[src/rtl/timer_pkg.sv]
// Shared types and constants for the BCD minutes:seconds timer.
// Holds the FSM state encoding, BCD limits and the preset clamp helper.
package timer_pkg;

  typedef enum logic [1:0] {
    IDLE,
    RUN,
    PAUSE,
    EXPIRED
  } state_e;

  localparam logic [3:0] BCD_BLANK        = 4'hF;
  localparam logic [3:0] BCD_MAX_UNITS    = 4'd9;
  localparam logic [3:0] BCD_MAX_TENS_SEC = 4'd5;

  // Out-of-range preset digits saturate to the digit's own maximum.
  function automatic logic [3:0] bcd_clamp(input logic [3:0] d, input logic [3:0] max);
    return (d > max) ? max : d;
  endfunction

endpackage

[src/rtl/bcd_digit_counter.sv]
// One up/down BCD digit that wraps at LIMIT/0 and reports the wrap to the next digit.
// Also exposes its next value so the parent can register display outputs in step.
module bcd_digit_counter
  import timer_pkg::*;
#(
  parameter logic [3:0] LIMIT = BCD_MAX_UNITS
) (
  input  logic       clk,
  input  logic       rst_n,
  input  logic       en,
  input  logic       up,
  input  logic       load,
  input  logic [3:0] load_val,
  output logic [3:0] digit,
  output logic [3:0] digit_nxt,
  output logic       carry_borrow_out
);

  logic [3:0] digit_q, digit_d;

  // Kept independent of load so the parent can use it to decide whether to load.
  assign carry_borrow_out = en && (up ? (digit_q == LIMIT) : (digit_q == 4'd0));

  always_comb begin
    // NOTE: every combinational output gets a default first, so no path leaves it unassigned and no latch is inferred.
    digit_d = digit_q;
    if (load) begin
      digit_d = load_val;
    end else if (en) begin
      if (up) begin
        digit_d = (digit_q == LIMIT) ? 4'd0 : digit_q + 4'd1;
      end else begin
        digit_d = (digit_q == 4'd0) ? LIMIT : digit_q - 4'd1;
      end
    end
  end

  always_ff @(posedge clk or negedge rst_n) begin
    if (!rst_n) begin
      digit_q <= 4'd0;
    end else begin
      // NOTE: state registers use non-blocking assignment so every flop samples pre-edge values.
      digit_q <= digit_d;
    end
  end

  assign digit     = digit_q;
  assign digit_nxt = digit_d;

endmodule

[src/rtl/bcd_mmss_timer.sv]
// MM:SS BCD timer core: run/pause FSM, 1 Hz prescaler, up/down count with expiry and blink.
// Display outputs are registered from next-state values so they track the internal state exactly.
module bcd_mmss_timer
  import timer_pkg::*;
#(
  parameter int TICK_DIV = 50000000
) (
  input  logic       clk,
  input  logic       rst_n,
  input  logic       start_stop,
  input  logic       load,
  input  logic       up_dn,
  input  logic [3:0] preset_m1,
  input  logic [3:0] preset_m0,
  input  logic [3:0] preset_s1,
  input  logic [3:0] preset_s0,
  output logic [3:0] dig_m1,
  output logic [3:0] dig_m0,
  output logic [3:0] dig_s1,
  output logic [3:0] dig_s0,
  output logic       running,
  output logic       expired,
  output logic       done
);

  localparam int            PW         = (TICK_DIV > 2) ? $clog2(TICK_DIV) : 1;
  localparam logic [PW-1:0] PRESC_LAST = PW'(TICK_DIV - 1);
  localparam logic [PW-1:0] PRESC_HALF = PW'(TICK_DIV / 2);

  state_e        state_q, state_d;
  logic [PW-1:0] presc_q, presc_d;

  logic [3:0] cnt_m1, cnt_m0, cnt_s1, cnt_s0;
  logic [3:0] nxt_m1, nxt_m0, nxt_s1, nxt_s0;
  logic [3:0] val_m1, val_m0, val_s1, val_s0;
  logic       cb_s0, cb_s1, cb_m0, cb_m1;

  logic tick, wrap, reload, cnt_load, at_zero, at_one, expire, blank_d;

  assign tick    = (state_q == RUN) && (presc_q == PRESC_LAST);
  assign at_zero = {cnt_m1, cnt_m0, cnt_s1, cnt_s0} == 16'h0000;
  assign at_one  = {cnt_m1, cnt_m0, cnt_s1, cnt_s0} == 16'h0001;

  // A carry/borrow out of the minutes-tens digit means the step would wrap
  // past 99:59 or below 00:00; the count is then reloaded with itself to hold.
  assign wrap     = cb_m1;
  assign reload   = load || ((state_q == EXPIRED) && start_stop);
  assign cnt_load = reload || wrap;
  assign expire   = tick && (wrap || (!up_dn && at_one));

  assign val_m1 = reload ? bcd_clamp(preset_m1, BCD_MAX_UNITS)    : cnt_m1;
  assign val_m0 = reload ? bcd_clamp(preset_m0, BCD_MAX_UNITS)    : cnt_m0;
  assign val_s1 = reload ? bcd_clamp(preset_s1, BCD_MAX_TENS_SEC) : cnt_s1;
  assign val_s0 = reload ? bcd_clamp(preset_s0, BCD_MAX_UNITS)    : cnt_s0;

  bcd_digit_counter #(.LIMIT(BCD_MAX_UNITS)) u_s0 (
    .clk(clk), .rst_n(rst_n), .en(tick), .up(up_dn), .load(cnt_load),
    .load_val(val_s0), .digit(cnt_s0), .digit_nxt(nxt_s0), .carry_borrow_out(cb_s0)
  );

  bcd_digit_counter #(.LIMIT(BCD_MAX_TENS_SEC)) u_s1 (
    .clk(clk), .rst_n(rst_n), .en(cb_s0), .up(up_dn), .load(cnt_load),
    .load_val(val_s1), .digit(cnt_s1), .digit_nxt(nxt_s1), .carry_borrow_out(cb_s1)
  );

  bcd_digit_counter #(.LIMIT(BCD_MAX_UNITS)) u_m0 (
    .clk(clk), .rst_n(rst_n), .en(cb_s1), .up(up_dn), .load(cnt_load),
    .load_val(val_m0), .digit(cnt_m0), .digit_nxt(nxt_m0), .carry_borrow_out(cb_m0)
  );

  bcd_digit_counter #(.LIMIT(BCD_MAX_UNITS)) u_m1 (
    .clk(clk), .rst_n(rst_n), .en(cb_m0), .up(up_dn), .load(cnt_load),
    .load_val(val_m1), .digit(cnt_m1), .digit_nxt(nxt_m1), .carry_borrow_out(cb_m1)
  );

  always_comb begin
    state_d = state_q;
    if (load) begin
      state_d = IDLE;
    end else begin
      unique case (state_q)
        IDLE:    if (start_stop && !(!up_dn && at_zero)) state_d = RUN;
        RUN:     if (expire) state_d = EXPIRED;
                 else if (start_stop) state_d = PAUSE;
        PAUSE:   if (start_stop) state_d = RUN;
        EXPIRED: if (start_stop) state_d = IDLE;
      endcase
    end
  end

  // The prescaler holds on the pause edge so a resume continues mid-second.
  always_comb begin
    presc_d = presc_q;
    if (load) begin
      presc_d = '0;
    end else begin
      unique case (state_q)
        IDLE:    presc_d = '0;
        RUN:     if (tick) presc_d = '0;
                 else if (!start_stop) presc_d = presc_q + PW'(1);
        PAUSE:   presc_d = presc_q;
        EXPIRED: if (start_stop || presc_q == PRESC_LAST) presc_d = '0;
                 else presc_d = presc_q + PW'(1);
      endcase
    end
  end

  assign blank_d = (state_d == EXPIRED) && (presc_d < PRESC_HALF);

  always_ff @(posedge clk or negedge rst_n) begin
    if (!rst_n) begin
      state_q <= IDLE;
      presc_q <= '0;
      dig_m1  <= 4'd0;
      dig_m0  <= 4'd0;
      dig_s1  <= 4'd0;
      dig_s0  <= 4'd0;
      running <= 1'b0;
      expired <= 1'b0;
      done    <= 1'b0;
    end else begin
      state_q <= state_d;
      presc_q <= presc_d;
      dig_m1  <= blank_d ? BCD_BLANK : nxt_m1;
      dig_m0  <= blank_d ? BCD_BLANK : nxt_m0;
      dig_s1  <= blank_d ? BCD_BLANK : nxt_s1;
      dig_s0  <= blank_d ? BCD_BLANK : nxt_s0;
      running <= (state_d == RUN);
      expired <= (state_d == EXPIRED);
      done    <= (state_d == EXPIRED) && (state_q != EXPIRED);
    end
  end

endmodule

[config.mk]
export PLATFORM = ihp-sg13g2
export DESIGN_NAME = bcd_mmss_timer
export DESIGN_NICKNAME = d
export VERILOG_FILES = /design/src/rtl/timer_pkg.sv /design/src/rtl/bcd_digit_counter.sv /design/src/rtl/bcd_mmss_timer.sv
export SDC_FILE = /design/constraint.sdc
export NUM_CORES = 1
export LEC_CHECK = 0
export BUFFER_PORTS_ARGS = -buffer_cell sg13g2_buf_2
export CAP_MARGIN = 20
export CORE_UTILIZATION = 55
export CTS_BUF_LIST = sg13g2_buf_16
export CTS_CLUSTER_DIAMETER = 40
export DETAILED_ROUTE_END_ITERATION = 16
export HOLD_SLACK_MARGIN = 0.05
export PLACE_DENSITY = 0.85
export SLEW_MARGIN = 20
export SYNTH_ARGS = -nofsm -noshare
export SYNTH_HDL_FRONTEND = slang
export SYNTH_HIERARCHICAL = 1
export SYNTH_SLANG_ARGS = --single-unit
[constraint.sdc]
create_clock -name clk -period 4.8 [get_ports clk]
set_input_delay 0.72 -clock clk [delete_from_list [all_inputs] [get_ports clk]]
set_output_delay 0.72 -clock clk [all_outputs]
set_load 0.005 [all_outputs]
## Yosys cells after proc, flatten, opt, wreduce, memory -nomap -nowiden

Index checks and enable logic that the tools add are counted.

| storage, ports and cells | value |
|---|---|
| register bits after elaboration | 63 |
| latch bits | 0 |
| memory bits (writable) | 0 |
| memory bits (read-only) | 0 |
| output and inout bits | 19 |
| word-level logic and storage cells | 111 |
| memories | 0 |

| cells by class | value |
|---|---|
| add/sub/neg operators | 9 |
| $mul | 0 |
| divide/modulo/power cells | 0 |
| order comparisons | 5 |
| equality and inequality tests | 12 |
| shift-type cells | 0 |
| muxes and demuxes | 48 |
| bitwise gates (word level) | 0 |
| reductions and logical operators | 24 |

Operators with widths:

| kind | count |
|---|---|
| 2-to-1 mux 4 bit | 32 |
| 2-to-1 mux 26 bit | 4 |
| one-hot mux 26 bit (4 select lines) | 1 |
| adder 26 x 1 -> 26 bit, second input constant | 1 |
| equality test 26 bit, second input constant | 1 |
| less-than comparator 26 x 25 -> 1 bit, second input constant | 1 |
| adder 4 x 1 -> 4 bit, second input constant | 4 |
| equality test 16 x 1 -> 1 bit, second input constant | 1 |
| logical NOT 16 bit | 1 |
| logical NOT 4 bit | 4 |
| subtractor 4 x 1 -> 4 bit, second input constant | 4 |
| equality test 4 bit, second input constant | 3 |
| greater-than comparator 4 bit, second input constant | 3 |
| logical AND 1 bit | 12 |
| 2-to-1 mux 2 bit | 6 |
| one-hot mux 2 bit (4 select lines) | 1 |
| equality test 2 bit, second input constant | 3 |
| equality test 2 x 1 -> 1 bit, second input constant | 2 |
| equality test 4 x 3 -> 1 bit, second input constant | 1 |
| greater-than comparator 4 x 3 -> 1 bit, second input constant | 1 |
| logical OR 1 bit | 4 |
| 2-to-1 mux 1 bit | 4 |
| logical NOT 1 bit | 2 |
| logical NOT 2 bit | 1 |
| inequality test 2 bit, second input constant | 1 |

## Logic depth before layout (Yosys ltp)

Gate-level depths: netlist of the first run.

| logic depth | value |
|---|---|
| depth in word-level cells | 14 |
| depth in mapped cells | 23 |
| gate-level depth less buffers | 20 |

## By module

Netlist of the first run, hierarchy kept.

Modules (own cells, without submodules):

| module | times used | cells each | area each (sq um) |
|---|---|---|---|
| bcd_mmss_timer | 1 | 355 | 5219.7 |
| bcd_digit_counter at u_m0 ... | 3 | 47 | 689.4 |
| bcd_digit_counter at u_s1 | 1 | 39 | 531.6 |

## Least setup slack after synthesis of the first run

No wires, ideal clock.

| timing | value |
|---|---|
| path kind | reg-to-reg |
| start | register presc_q[12] |
| end | register dig_m0[2] |
| library setup time | 0.116 ns |
| arrival time | 3.236 ns |
| data required time | 4.684 ns |
| path slack | 1.448 ns |
| cell stages (with the launch flop) | 24 |
| path buffers | 3 |
| period minus slack after synthesis | 3.352 ns |
| cell sequence | dfrbpq_1 -> and4_1 -> buf_2 -> and2_1 -> nand4_1 -> buf_4 -> nor3_2 -> inv_1 -> nor4_1 -> nand2b_1 -> nor2_1 -> and2_1 -> inv_1 -> nor4_1 -> inv_1 -> nor4_1 -> inv_1 -> o21ai_1 -> a22oi_1 -> nor2_1 -> o21ai_1 -> a221oi_1 -> buf_2 -> or2_1 |

| on the way | value |
|---|---|
| cells in the longest elaborated chain, start to end | 14 |
| elaborated cells between the ends (all ways) | 25 |
| those cells by class | add/sub: 1; order compare: 1; eq/ne: 2; mux: 11; reduce/logical: 10 |

RTL lines:

| what | line | source |
|---|---|---|
| start: declaration | bcd_mmss_timer.sv:31 | `logic [PW-1:0] presc_q, presc_d;` |
| start signal: assignment | bcd_mmss_timer.sv:123 | `presc_q <= presc_d;` |
| equality test 26 bit * | bcd_mmss_timer.sv:40 | `assign tick = (state_q == RUN) && (presc_q == PRESC_LAST);` |
| logical AND 1 bit * | bcd_mmss_timer.sv:40 |  |
| net tick | bcd_mmss_timer.sv:38 | `logic tick, wrap, reload, cnt_load, at_zero, at_one, expire, blank_d;` |
| logical AND 1 bit * | bcd_digit_counter.sv:22 | `assign carry_borrow_out = en && (up ? (digit_q == LIMIT) : (digit_q == 4'd0));` |
| net cb_s0 | bcd_mmss_timer.sv:36 | `logic cb_s0, cb_s1, cb_m0, cb_m1;` |
| logical AND 1 bit * | bcd_digit_counter.sv:22 |  |
| net cb_s1 | bcd_mmss_timer.sv:36 |  |
| logical AND 1 bit * | bcd_digit_counter.sv:22 |  |
| net cb_m0 | bcd_mmss_timer.sv:36 |  |
| (+1 left out) | -- |  |
| net cb_m1 | bcd_mmss_timer.sv:36 |  |
| logical OR 1 bit | bcd_mmss_timer.sv:49 | `assign expire = tick && (wrap \|\| (!up_dn && at_one));` |
| logical AND 1 bit | bcd_mmss_timer.sv:49 |  |
| 2-to-1 mux 2 bit | bcd_mmss_timer.sv:83 | `RUN: if (expire) state_d = EXPIRED;` |
| one-hot mux 2 bit (4 select lines) | bcd_mmss_timer.sv:81 | `unique case (state_q)` |
| 2-to-1 mux 2 bit | bcd_mmss_timer.sv:78 | `if (load) begin` |
| equality test 2 bit | bcd_mmss_timer.sv:108 | `assign blank_d = (state_d == EXPIRED) && (presc_d < PRESC_HALF);` |
| logical AND 1 bit | bcd_mmss_timer.sv:108 |  |
| 2-to-1 mux 4 bit * | bcd_mmss_timer.sv:125 | `dig_m0 <= blank_d ? BCD_BLANK : nxt_m0;` |
| end signal: assignment | bcd_mmss_timer.sv:125 |  |
| end: declaration | bcd_mmss_timer.sv:18 | `output logic [3:0] dig_m0,` |

The timed path passes the listed nets; every way through them passes the cells marked *.

## Worst setup path in the final report of the first run

| timing | value |
|---|---|
| start | register presc_q[19] |
| end | register dig_s1[1] |

| on the way | value |
|---|---|
| cells in the longest elaborated chain, start to end | 14 |
| elaborated cells between the ends (all ways) | 25 |
| those cells by class | add/sub: 1; order compare: 1; eq/ne: 2; mux: 11; reduce/logical: 10 |

RTL lines:

| what | line | source |
|---|---|---|
| equality test 26 bit * | bcd_mmss_timer.sv:40 |  |
| logical AND 1 bit * | bcd_mmss_timer.sv:40 |  |
| net tick | bcd_mmss_timer.sv:38 |  |
| logical AND 1 bit * | bcd_digit_counter.sv:22 |  |
| net cb_s0 | bcd_mmss_timer.sv:36 |  |
| logical AND 1 bit * | bcd_digit_counter.sv:22 |  |
| net cb_s1 | bcd_mmss_timer.sv:36 |  |
| logical AND 1 bit * | bcd_digit_counter.sv:22 |  |
| net cb_m0 | bcd_mmss_timer.sv:36 |  |
| (+1 left out) | -- |  |
| net cb_m1 | bcd_mmss_timer.sv:36 |  |
| logical OR 1 bit | bcd_mmss_timer.sv:49 |  |
| logical AND 1 bit | bcd_mmss_timer.sv:49 |  |
| 2-to-1 mux 2 bit | bcd_mmss_timer.sv:83 |  |
| one-hot mux 2 bit (4 select lines) | bcd_mmss_timer.sv:81 |  |
| 2-to-1 mux 2 bit | bcd_mmss_timer.sv:78 |  |
| equality test 2 bit | bcd_mmss_timer.sv:108 |  |
| logical AND 1 bit | bcd_mmss_timer.sv:108 |  |
| 2-to-1 mux 4 bit * | bcd_mmss_timer.sv:126 | `dig_s1 <= blank_d ? BCD_BLANK : nxt_s1;` |
| end signal: assignment | bcd_mmss_timer.sv:126 |  |
| end: declaration | bcd_mmss_timer.sv:19 | `output logic [3:0] dig_s1,` |

Marked as above.

==> impl_metrics.tcl, run 1 <==
set metrics [dict create \
    setup_violations 0 \
    die_x_um 154 \
    fillCellCount 700 \
    dieArea_mm2 0.0238 \
    syn_area_mm2 0.00782 \
    synth-seq-cells 63 \
    start_util_pct 56.3 \
    rsz0062_at_grt "false" \
    gp_congestion 0.517 \
    cp_data_arrival_time_ps 4310 \
    switchingPower_w 0.000291 \
    numCtsBuffers 17 \
    crit_required_ps 4890 \
    cts_hold_buffers 0 \
    yosysTopAreaCell "dfrbpq_1" \
    final_nets 634 \
    drive_gt1_share_pct 10.5 \
    drt_iter0_drc 418 \
    fin_crit_ps 4220 \
    dr.pass1.iters 5 \
    cts_sinks 63 \
    grtUsagemetal3_pct 12.0 \
    grt_usage_pct 9.19 \
    cts_tree "done" \
    maxCapViolations 0 \
    drv_slew 0 \
    pwr-share-comb_pct 9.5 \
    num_antenna_cells 0 \
    vias 4363 \
    worst_pin_slew_ps 523 \
    worst-path-max-fanout 8 \
    critical_path_class "reg -> reg" \
    drc_errors 0 \
    worst-r2r-cell-count 22 \
    cts.clk_slew.worst_paths_ps 20 \
    grt_pass1_wl_um 25300 \
    clock_path_buffers 2 \
    wl_per_cell_um 25.8 \
    switching_share_pct 18.0 \
    whs_path_depth 2 \
    ir_drop_uv 2420 \
    rows 31 \
    grt-busiest-layer "Metal2" \
    yosys.area_share.simple_pct 31.0 \
    synthToLayoutAreaGrowth_pct 13.3 \
    status "finished, violations left" \
    synth_xor_area_share_pct 1.67 \
    r2r-end "dig_s1[1]" \
    p_leak_nw 371 \
    fin_crit_sh_pct 87.8 \
    drt-total-wl_um 15800 \
    pre_cts_slack_ps 499 \
    synthMuxAreaShare_pct 1.62 \
    crit_path_end_kind "register" \
    ys_top_cells_by_area "dfrbpq_1 (39%), o21ai_1 (7.0%), a21oi_1 (4.4%)" \
    vias_per_cell 7.13 \
    internal_power_w 0.00133 \
    ys_types 34 \
    syn_area_per_cell_um2 14.6 \
    grt_use_metal4_pct 0.250 \
    yosysTopAreaCellShare_pct 39.5 \
    io_pins 40 \
    drv_fanout 1 \
    synth_comb_area_leader "simple AND/OR/NAND/NOR gates" \
    postRouteAntennaNets 0 \
    grt_overflow 0 \
    hold_viol_final 0 \
    pwr-share-clk_pct 42.8 \
    reg2reg_slack_ps 580 \
    violations "fanout limit" \
    coreArea_mm2 0.0139 \
    ctsHtreeMaxLevel 4 \
    holdPathEnd "presc_q[5]" \
    syn_inst 535 \
    tns_ps 0 \
    root_buffer "buf_16" \
    fmax_mhz 237 \
    relSlewSlack_pct 79.1 \
    startpoint_type "register" \
    synth_compound_area_share_pct 18.0 \
    yosysWarnings 7 \
    min_path_type "reg -> reg" \
    dpl.hpwl_um 12000 \
    io_buffers 39 \
    syn_nets 556 \
    fin_ws_ps 584 \
    worstHoldStart "presc_q[5]" \
    fin_skew_ps 9.08 \
    rr_startpoint "presc_q[19]" \
    antenna_found_initial 0 \
    grt_pass1_vias 3982 \
    insertion_delay_ps 210 \
    synth_seq_area_share_pct 39.5 \
    num_tap_cells 0 \
    metal2_usage_pct 26.3 \
    die_height_um 154 \
    p_per_area_mw_per_mm2 183 \
    pwr-share-seq_pct 47.7 \
    grt_start_max_net_pins 17 \
]
[power by group through the flow]
stage	logic [W]	clock network (W)	registers (W)
2_1_floorplan	0.000108	0	0.000775
6_report	0.000153	0.000693	0.000772
3_5_place_dp	0.000151	0	0.000776
4_1_cts	0.000153	0.000701	0.000772
3_3_place_gp	0.000146	0	0.000776
5_1_grt	0.000170	0.000724	0.000775
[sequential cells by signal, summed over array words and instances (netlist names), 2 cells and up]
name / count
u_s1/digit: 4
dig_m0: 4
u_s0/digit: 4
presc_q: 26
u_m1/digit: 4
dig_s1: 4
dig_m1: 4
u_m0/digit: 4
state_q: 2
dig_s0: 4
[cells in the final DEF, fill, tap and decap left out, drive strengths merged]
| cell type | netlist | final |
|---|---|---|
| nor2b | 17 | 17 |
| or2 | 21 | 21 |
| nand2 | 32 | 32 |
| nand2b | 22 | 22 |
| buf | 29 | 105 |
| nand3b | 7 | 7 |
| a21oi | 39 | 39 |
| nor2 | 39 | 39 |
| or4 | 2 | 2 |
| and4 | 9 | 9 |
| nor4 | 21 | 21 |
| and2 | 17 | 17 |
| a21o | 9 | 9 |
| nand3 | 23 | 23 |
| xor2 | 4 | 4 |
| a221oi | 18 | 18 |
| xnor2 | 5 | 5 |
| nand4 | 13 | 13 |
| and3 | 8 | 8 |
| dfrbpq | 63 | 63 |
| or3 | 2 | 2 |
| nor3 | 22 | 22 |
| inv | 34 | 35 |
| o21ai | 60 | 60 |
| a22oi | 12 | 12 |
| mux2 | 7 | 7 |
[cells in the mapped netlist, drive strengths merged]
library cell	number
a21o	9
or3	2
nor2	39
xnor2	5
nor4	21
nand2	32
and2	17
a21oi	39
a22oi	12
nand3b	7
xor2	4
inv	34
or4	2
buf	29
nor3	22
mux2	7
and4	9
nand3	23
dfrbpq	63
and3	8
o21ai	60
nor2b	17
nand4	13
nand2b	22
a221oi	18
or2	21
[stage by stage]
step | area, um2 | instances | total power, W | utilization [%] | hold slack [ps]
finish | 8860 | 612 | 0.00162 | 63.8 | 341
global placement | 8070 | 594 | 0.000922 | 58.1 | 316
CTS | 8850 | 612 | 0.00162 | 63.7 | 341
global route | 8860 | 612 | 0.00167 | 63.8 | 373
floorplan | 7820 | 535 | 0.000883 | - | 300
detailed placement | 8070 | 594 | 0.000927 | 58.1 | 319
[metal layers]
metal	wire length (um)	share of wire [%]
Metal4	1240	7.8
Metal2	8580	54
Metal3	5960	38
Metal5	16	0.10
[worst max-delay path, cell delays in order (launching register included)]
cell and delay [ps]:
dfrbpq_1 240, nand3_1 210, nor4_2 220, nand4_1 370
nor3_2 300, inv_1 130, nor4_2 300, nand2b_1 160
nor2_1 80, and2_1 150, inv_1 80, nor4_1 400
inv_1 160, nor4_1 160, inv_1 70, o21ai_1 60
a22oi_1 140, nor2_1 130, o21ai_1 80, a221oi_1 150
buf_1 210, buf_1 190, or2_1 110
[worst max path at each step]
stage	from	to	slack (ps)	cells past startpoint
finish	presc_q[19]	dig_s1[1]	580	22
global route	presc_q[19]	dig_s1[1]	80	22
CTS	presc_q[19]	dig_s1[1]	480	22
detailed placement	presc_q[19]	dig_s1[3]	500	22
global placement	presc_q[19]	dig_m1[3]	860	22
floorplan	presc_q[12]	dig_m0[2]	1450	23
[area by class of cell]
class | count | area (um2) | share of cell area [%]
Inverter | 34 | 185 | 2.09
Clock buffer | 17 | 771 | 8.71
Sequential cell | 63 | 3090 | 34.8
Clock inverter | 1 | 5.44 | 0.0615
Multi-Input combinational cell | 409 | 4100 | 46.3
Timing Repair Buffer | 88 | 709 | 8.01
[kinds of logic after synthesis]
logic type	count (synthesis)
AND/OR/NAND/NOR	255
XOR/XNOR	9
AO/OA/AOI/OAI	138
multiplexers	7
flip-flops	63
buffers and inverters	63
[what timing repair did]
item	in CTS	in global routing
setup buffers	0	0
endpoints found under the setup margin	0	8
endpoints found under the hold margin	0	0
resized for setup	0	1
(Power assumes the default switching activity.)
==> run 2: changes to the inputs <==
==> constraint.sdc (replaced) <==
create_clock -name clk -period 4.8 [get_ports clk]
set_input_delay 0.24 -clock clk [delete_from_list [all_inputs] [get_ports clk]]
set_output_delay 0.24 -clock clk [all_outputs]
set_load 0.005 [all_outputs]
==> run 2 against run 1 <==
Against the previous run: the flow still finishes with violations (fanout limit); cell count did not move; cell area did not move; count of clock-buffer cells in the layout did not move; sequential cell count did not move; maximum frequency fell by 1.2%; clock skew fell by 5.5 ps; total power barely moved; sequential share of layout area did not move; clock power barely moved; critical path type unchanged; largest cell class unchanged.
==> impl_metrics.tcl, run 2 (synthesis results as in run 1) <==
set metrics [dict create \
    grt_pass1_wl_um 24900 \
    ctsHtreeMaxLevel 4 \
    fmax_mhz 234 \
    place_inst 594 \
    min_path_type "in -> reg" \
    tns_ps 0 \
    setup_violations 0 \
    grt_use_metal4_pct 0.250 \
    vias 4352 \
    final_nets 634 \
    synthToLayoutAreaGrowth_pct 13.3 \
    grt_overflow 0 \
    whs_path_depth 2 \
    die_x_um 154 \
    metal2_usage_pct 25.2 \
    grt_pass1_vias 3962 \
    p_leak_nw 367 \
    layout_commonest_cell "dfrbpq_1" \
    postRouteAntennaNets 0 \
    fin_crit_sh_pct 88.9 \
    largest_reg_flops 26 \
    grt_usage_pct 8.98 \
    die_height_um 154 \
    startpoint_type "register" \
    crit_required_ps 4890 \
    num_antenna_cells 0 \
    critical_path_class "reg -> reg" \
    cts_sinks 63 \
    coreArea_mm2 0.0139 \
    drt-total-wl_um 15500 \
    crit_path_end_kind "register" \
    cts_hold_buffers 0 \
    worst_pin_slew_ps 530 \
    path_common_cell "inv_1" \
    num_tap_cells 0 \
    drive_gt1_share_pct 10.5 \
    drc_errors 0 \
    insertion_delay_ps 210 \
    worst-r2r-cell-count 22 \
    status "finished, violations left" \
    critPathSlowestCell "nor4_1" \
    placed_area_mm2 0.00807 \
    maxCapViolations 0 \
    hold_viol_final 0 \
    rows 31 \
    top_register "presc_q" \
    grt-busiest-layer "Metal2" \
    fin_crit_ps 4270 \
    numCtsBuffers 17 \
    grtUsagemetal3_pct 12.1 \
    fin_skew_ps 3.54 \
    relSlewSlack_pct 78.9 \
    final_core_util_pct 63.8 \
    rsz0062_at_grt "false" \
    start_util_pct 56.3 \
    grt_start_max_net_pins 17 \
    drv_fanout 1 \
    p_per_area_mw_per_mm2 183 \
    drv_slew 0 \
    design_area_mm2 0.00886 \
    cp_data_arrival_time_ps 4360 \
    cts.clk_slew.worst_paths_ps 20 \
    mostFrequentLayoutCells "dfrbpq_1 (63), o21ai_1 (60), buf_1 (49), buf_2 (39)" \
    clock_path_buffers 2 \
    root_buffer "buf_16" \
    slowest_delay_ps 410 \
    io_pins 40 \
    wl_per_cell_um 25.3 \
    vias_per_cell 7.11 \
    antenna_found_initial 0 \
    dieArea_mm2 0.0238 \
    crit_chain "nand3_1 -> nor4_2 -> nand4_1 -> nor3_2 -> inv_1 -> nor4_2 -> nand2b_1 -> nor2_1 -> and2_1 -> inv_1 -> nor4_1 -> inv_1 -> nor4_1 -> inv_1 -> o21ai_1 -> a22oi_1 -> nor2_1 -> o21ai_1 -> a221oi_1 -> buf_1 -> buf_1 -> or2_1" \
    gp_congestion 0.518 \
    worst-path-max-fanout 8 \
    drt_iter0_drc 525 \
    dpl.hpwl_um 12000 \
    ir_drop_uv 4980 \
    p_total_w 0.00162 \
    dr.pass1.iters 5 \
    io_buffers 39 \
    violations "fanout limit" \
    layoutNonFillerInstCount 612 \
    cts_tree "done" \
]
[run 2: final timing paths]
path                             start          end  slack (ps)
hold reg to reg             state_q[0]         done         340
setup reg to reg           presc_q[19]    dig_s1[1]         530
min in group asynchronous        rst_n   state_q[0]         290
max in group asynchronous        rst_n  presc_q[21]        3970
hold / removal                    load   presc_q[2]         250
setup / recovery           presc_q[19]    dig_s1[1]         530
[run 2: timing repair]
action                                  in CTS  in global routing
resized for setup                            0                  1
endpoints found under the setup margin       0                  8
hold endpoints to repair                     0                  0
setup buffers                                0                  0
[run 2: critical path, delay by kind of cell, from the launching register on]
family	cells	cell delay [ps]
buffers and inverters	6	840
and+or+nand+nor	12	2620
DFF	1	250
AOI/OAI and AO/OA	4	420
[run 2: area by class of cell]
class                   count  area, um2
flip-flops and latches     63       3090
repair buffers             88        709
clock inverters             1       5.44
inverters                  34        185
multi-input cells         409       4100
clock buffers              17        771
fillers                   708       5030
[run 2: where the power goes]
group          switching (W)  internal, W
Sequential         0.0000194     0.000752
Combinational      0.0000884    0.0000645
Clock               0.000185     0.000510
Total               0.000293      0.00133
[run 2: per-layer routing]
layer | part of all wire, % | wire, um
Metal2 | 54 | 8420
Metal4 | 7.3 | 1140
Metal3 | 38 | 5950
Metal5 | 0 | 0
[run 2: through the flow]
stage	hold slack (ps)	setup slack, ps
6_report	247	533
5_1_grt	248	66.6
3_5_place_dp	320	424
4_1_cts	238	412
3_3_place_gp	316	867
2_1_floorplan	300	1450
==> run 3: changes to the inputs <==
==> constraint.sdc (replaced) <==
create_clock -name clk -period 5.32 [get_ports clk]
set_input_delay 0.266 -clock clk [delete_from_list [all_inputs] [get_ports clk]]
set_output_delay 0.266 -clock clk [all_outputs]
set_load 0.005 [all_outputs]
==> run 3 against run 2 <==
Against the previous run: the flow still finishes with violations (fanout limit); sequential share of layout area about the same; count of clock-buffer cells in the layout stayed put; non-clock buffer count unchanged; via count fell by 0.46%; total power decreased by 9.9%; die area did not move; critical path depth unchanged; sequential cell count stayed put; cell area is 0.12% lower.
==> impl_metrics.tcl, run 3 (synthesis results as in run 1) <==
set metrics [dict create \
    fin_skew_ps 5.94 \
    cts.clk_slew.worst_paths_ps 20 \
    vias_per_cell 7.08 \
    cts_tree "done" \
    antenna_found_initial 0 \
    rows 31 \
    fin_ws_ps 815 \
    cts_sinks 63 \
    ctsHtreeMaxLevel 4 \
    final_nets 634 \
    grt_usage_pct 9.08 \
    placed_area_mm2 0.00807 \
    die_height_um 154 \
    p_leak_nw 372 \
    drt_iter0_drc 478 \
    crit_required_ps 5410 \
    post-cts-setup-buffers 0 \
    path_common_cell "inv_1" \
    cts_resized 0 \
    fmax_mhz 222 \
    critPathSlowestCell "nor4_1" \
    largest_reg_flops 26 \
    num_tap_cells 0 \
    hold_viol_final 0 \
    design_area_mm2 0.00885 \
    gp_congestion 0.518 \
    top_register "presc_q" \
    drv_fanout 1 \
    crit_chain "nand4_1 -> nor2_2 -> nand4_1 -> nor3_2 -> inv_1 -> nor4_1 -> nand2b_1 -> nor2_1 -> and2_1 -> inv_1 -> nor4_1 -> inv_1 -> nor4_1 -> inv_1 -> o21ai_1 -> a22oi_1 -> nor2_1 -> o21ai_1 -> a221oi_1 -> buf_1 -> buf_1 -> or2_1" \
    worst_pin_slew_ps 555 \
    pwr-share-comb_pct 9.5 \
    clock_path_buffers 2 \
    grt_start_max_net_pins 17 \
    cp_data_arrival_time_ps 4590 \
    dpl.hpwl_um 12000 \
    fin_crit_ps 4500 \
    drive_gt1_share_pct 10.3 \
    numCtsBuffers 17 \
    switching_share_pct 17.9 \
    tns_ps 0 \
    cts_hold_buffers 0 \
    fin_crit_sh_pct 84.7 \
    grt_pass1_wl_um 25200 \
    critPathTopFamily "simple AND/OR/NAND/NOR gates" \
    path_buf_inv 6 \
    drv_slew 0 \
    dieArea_mm2 0.0238 \
    num_antenna_cells 0 \
    maxCapViolations 0 \
    startpoint_type "register" \
    worst-path-max-fanout 8 \
    layout.area.seq_mm2 0.00309 \
    status "finished, violations left" \
    synthToLayoutAreaGrowth_pct 13.1 \
    multi_input_area_mm2 0.00409 \
    worst-r2r-cell-count 22 \
    switchingPower_w 0.000262 \
    rsz0062_at_grt "false" \
    final_core_util_pct 63.7 \
    pwr-share-seq_pct 47.7 \
    setup_violations 0 \
    pre_cts_slack_ps 966 \
    insertion_delay_ps 210 \
    drt-total-wl_um 15800 \
    io_pins 40 \
    postRouteAntennaNets 0 \
    p_per_area_mw_per_mm2 165 \
    crit_path_end_kind "register" \
    die_x_um 154 \
    slowest_delay_ps 480 \
    relSlewSlack_pct 77.9 \
    mostFrequentLayoutCells "dfrbpq_1 (63), o21ai_1 (60), buf_1 (49), buf_2 (39)" \
    fillCellCount 696 \
    cp.depth 22 \
    dr.pass1.iters 5 \
    min_path_type "in -> reg" \
    vias 4332 \
    grt_pass1_vias 3969 \
    fin_hold_ws_ps 266 \
    layout_commonest_cell "dfrbpq_1" \
    drc_errors 0 \
    start_util_pct 56.3 \
    grt_overflow 0 \
    root_buffer "buf_16" \
    pwr-share-clk_pct 42.8 \
    whs_path_depth 2 \
    violations "fanout limit" \
    wl_per_cell_um 25.8 \
    internal_power_w 0.00120 \
    ir_drop_uv 2610 \
    critical_path_class "reg -> reg" \
    io_buffers 39 \
    coreArea_mm2 0.0139 \
]
## run 3: changes by cell type in the layout (fill, tap and decap cells not counted)
| cell | delta |
|---|---|
| nor4_1 | +1 |
| nor4_2 | -1 |
## run 3: per-stage QoR
step	total power, W	cells
after floorplan	0.000797	535
after global placement	0.000832	594
after detailed placement	0.000836	594
after CTS	0.00146	612
after global routing	0.00150	612
final	0.00146	612
## run 3: routing by layer
layer	track usage [%]	wire [um]	up-vias
Metal1	-	-	2125
Metal2	25.5	8490	1973
Metal3	11.8	5860	232
Metal4	0.731	1430	2
Metal5	0	7	-
## run 3: final cells by class
class,count,area share (%)
repair buffers,88,8.02
inverters,34,2.09
clock buffers,17,8.72
multi-input cells,409,46.2
flip-flops and latches,63,34.9
clock inverters,1,0.0615
## run 3: path summary, 6_finish.rpt
check	startpoint	endpoint	slack [ps]
worst max-delay path	presc_q[3]	dig_s1[1]	820
worst min-delay path	load	presc_q[2]	270
worst max register to register	presc_q[3]	dig_s1[1]	820
worst min register to register	state_q[0]	done	330
max in group asynchronous	rst_n	presc_q[11]	4480
min in group asynchronous	rst_n	state_q[0]	310
## run 3: power by group through the flow
| stage | logic, W | clock network (W) | registers (W) |
|---|---|---|---|
| after floorplan | 0.0000978 | 0 | 0.000699 |
| after global placement | 0.000132 | 0 | 0.000700 |
| after detailed placement | 0.000137 | 0 | 0.000700 |
| after CTS | 0.000138 | 0.000630 | 0.000696 |
| after global routing | 0.000154 | 0.000652 | 0.000699 |
| final | 0.000139 | 0.000624 | 0.000696 |
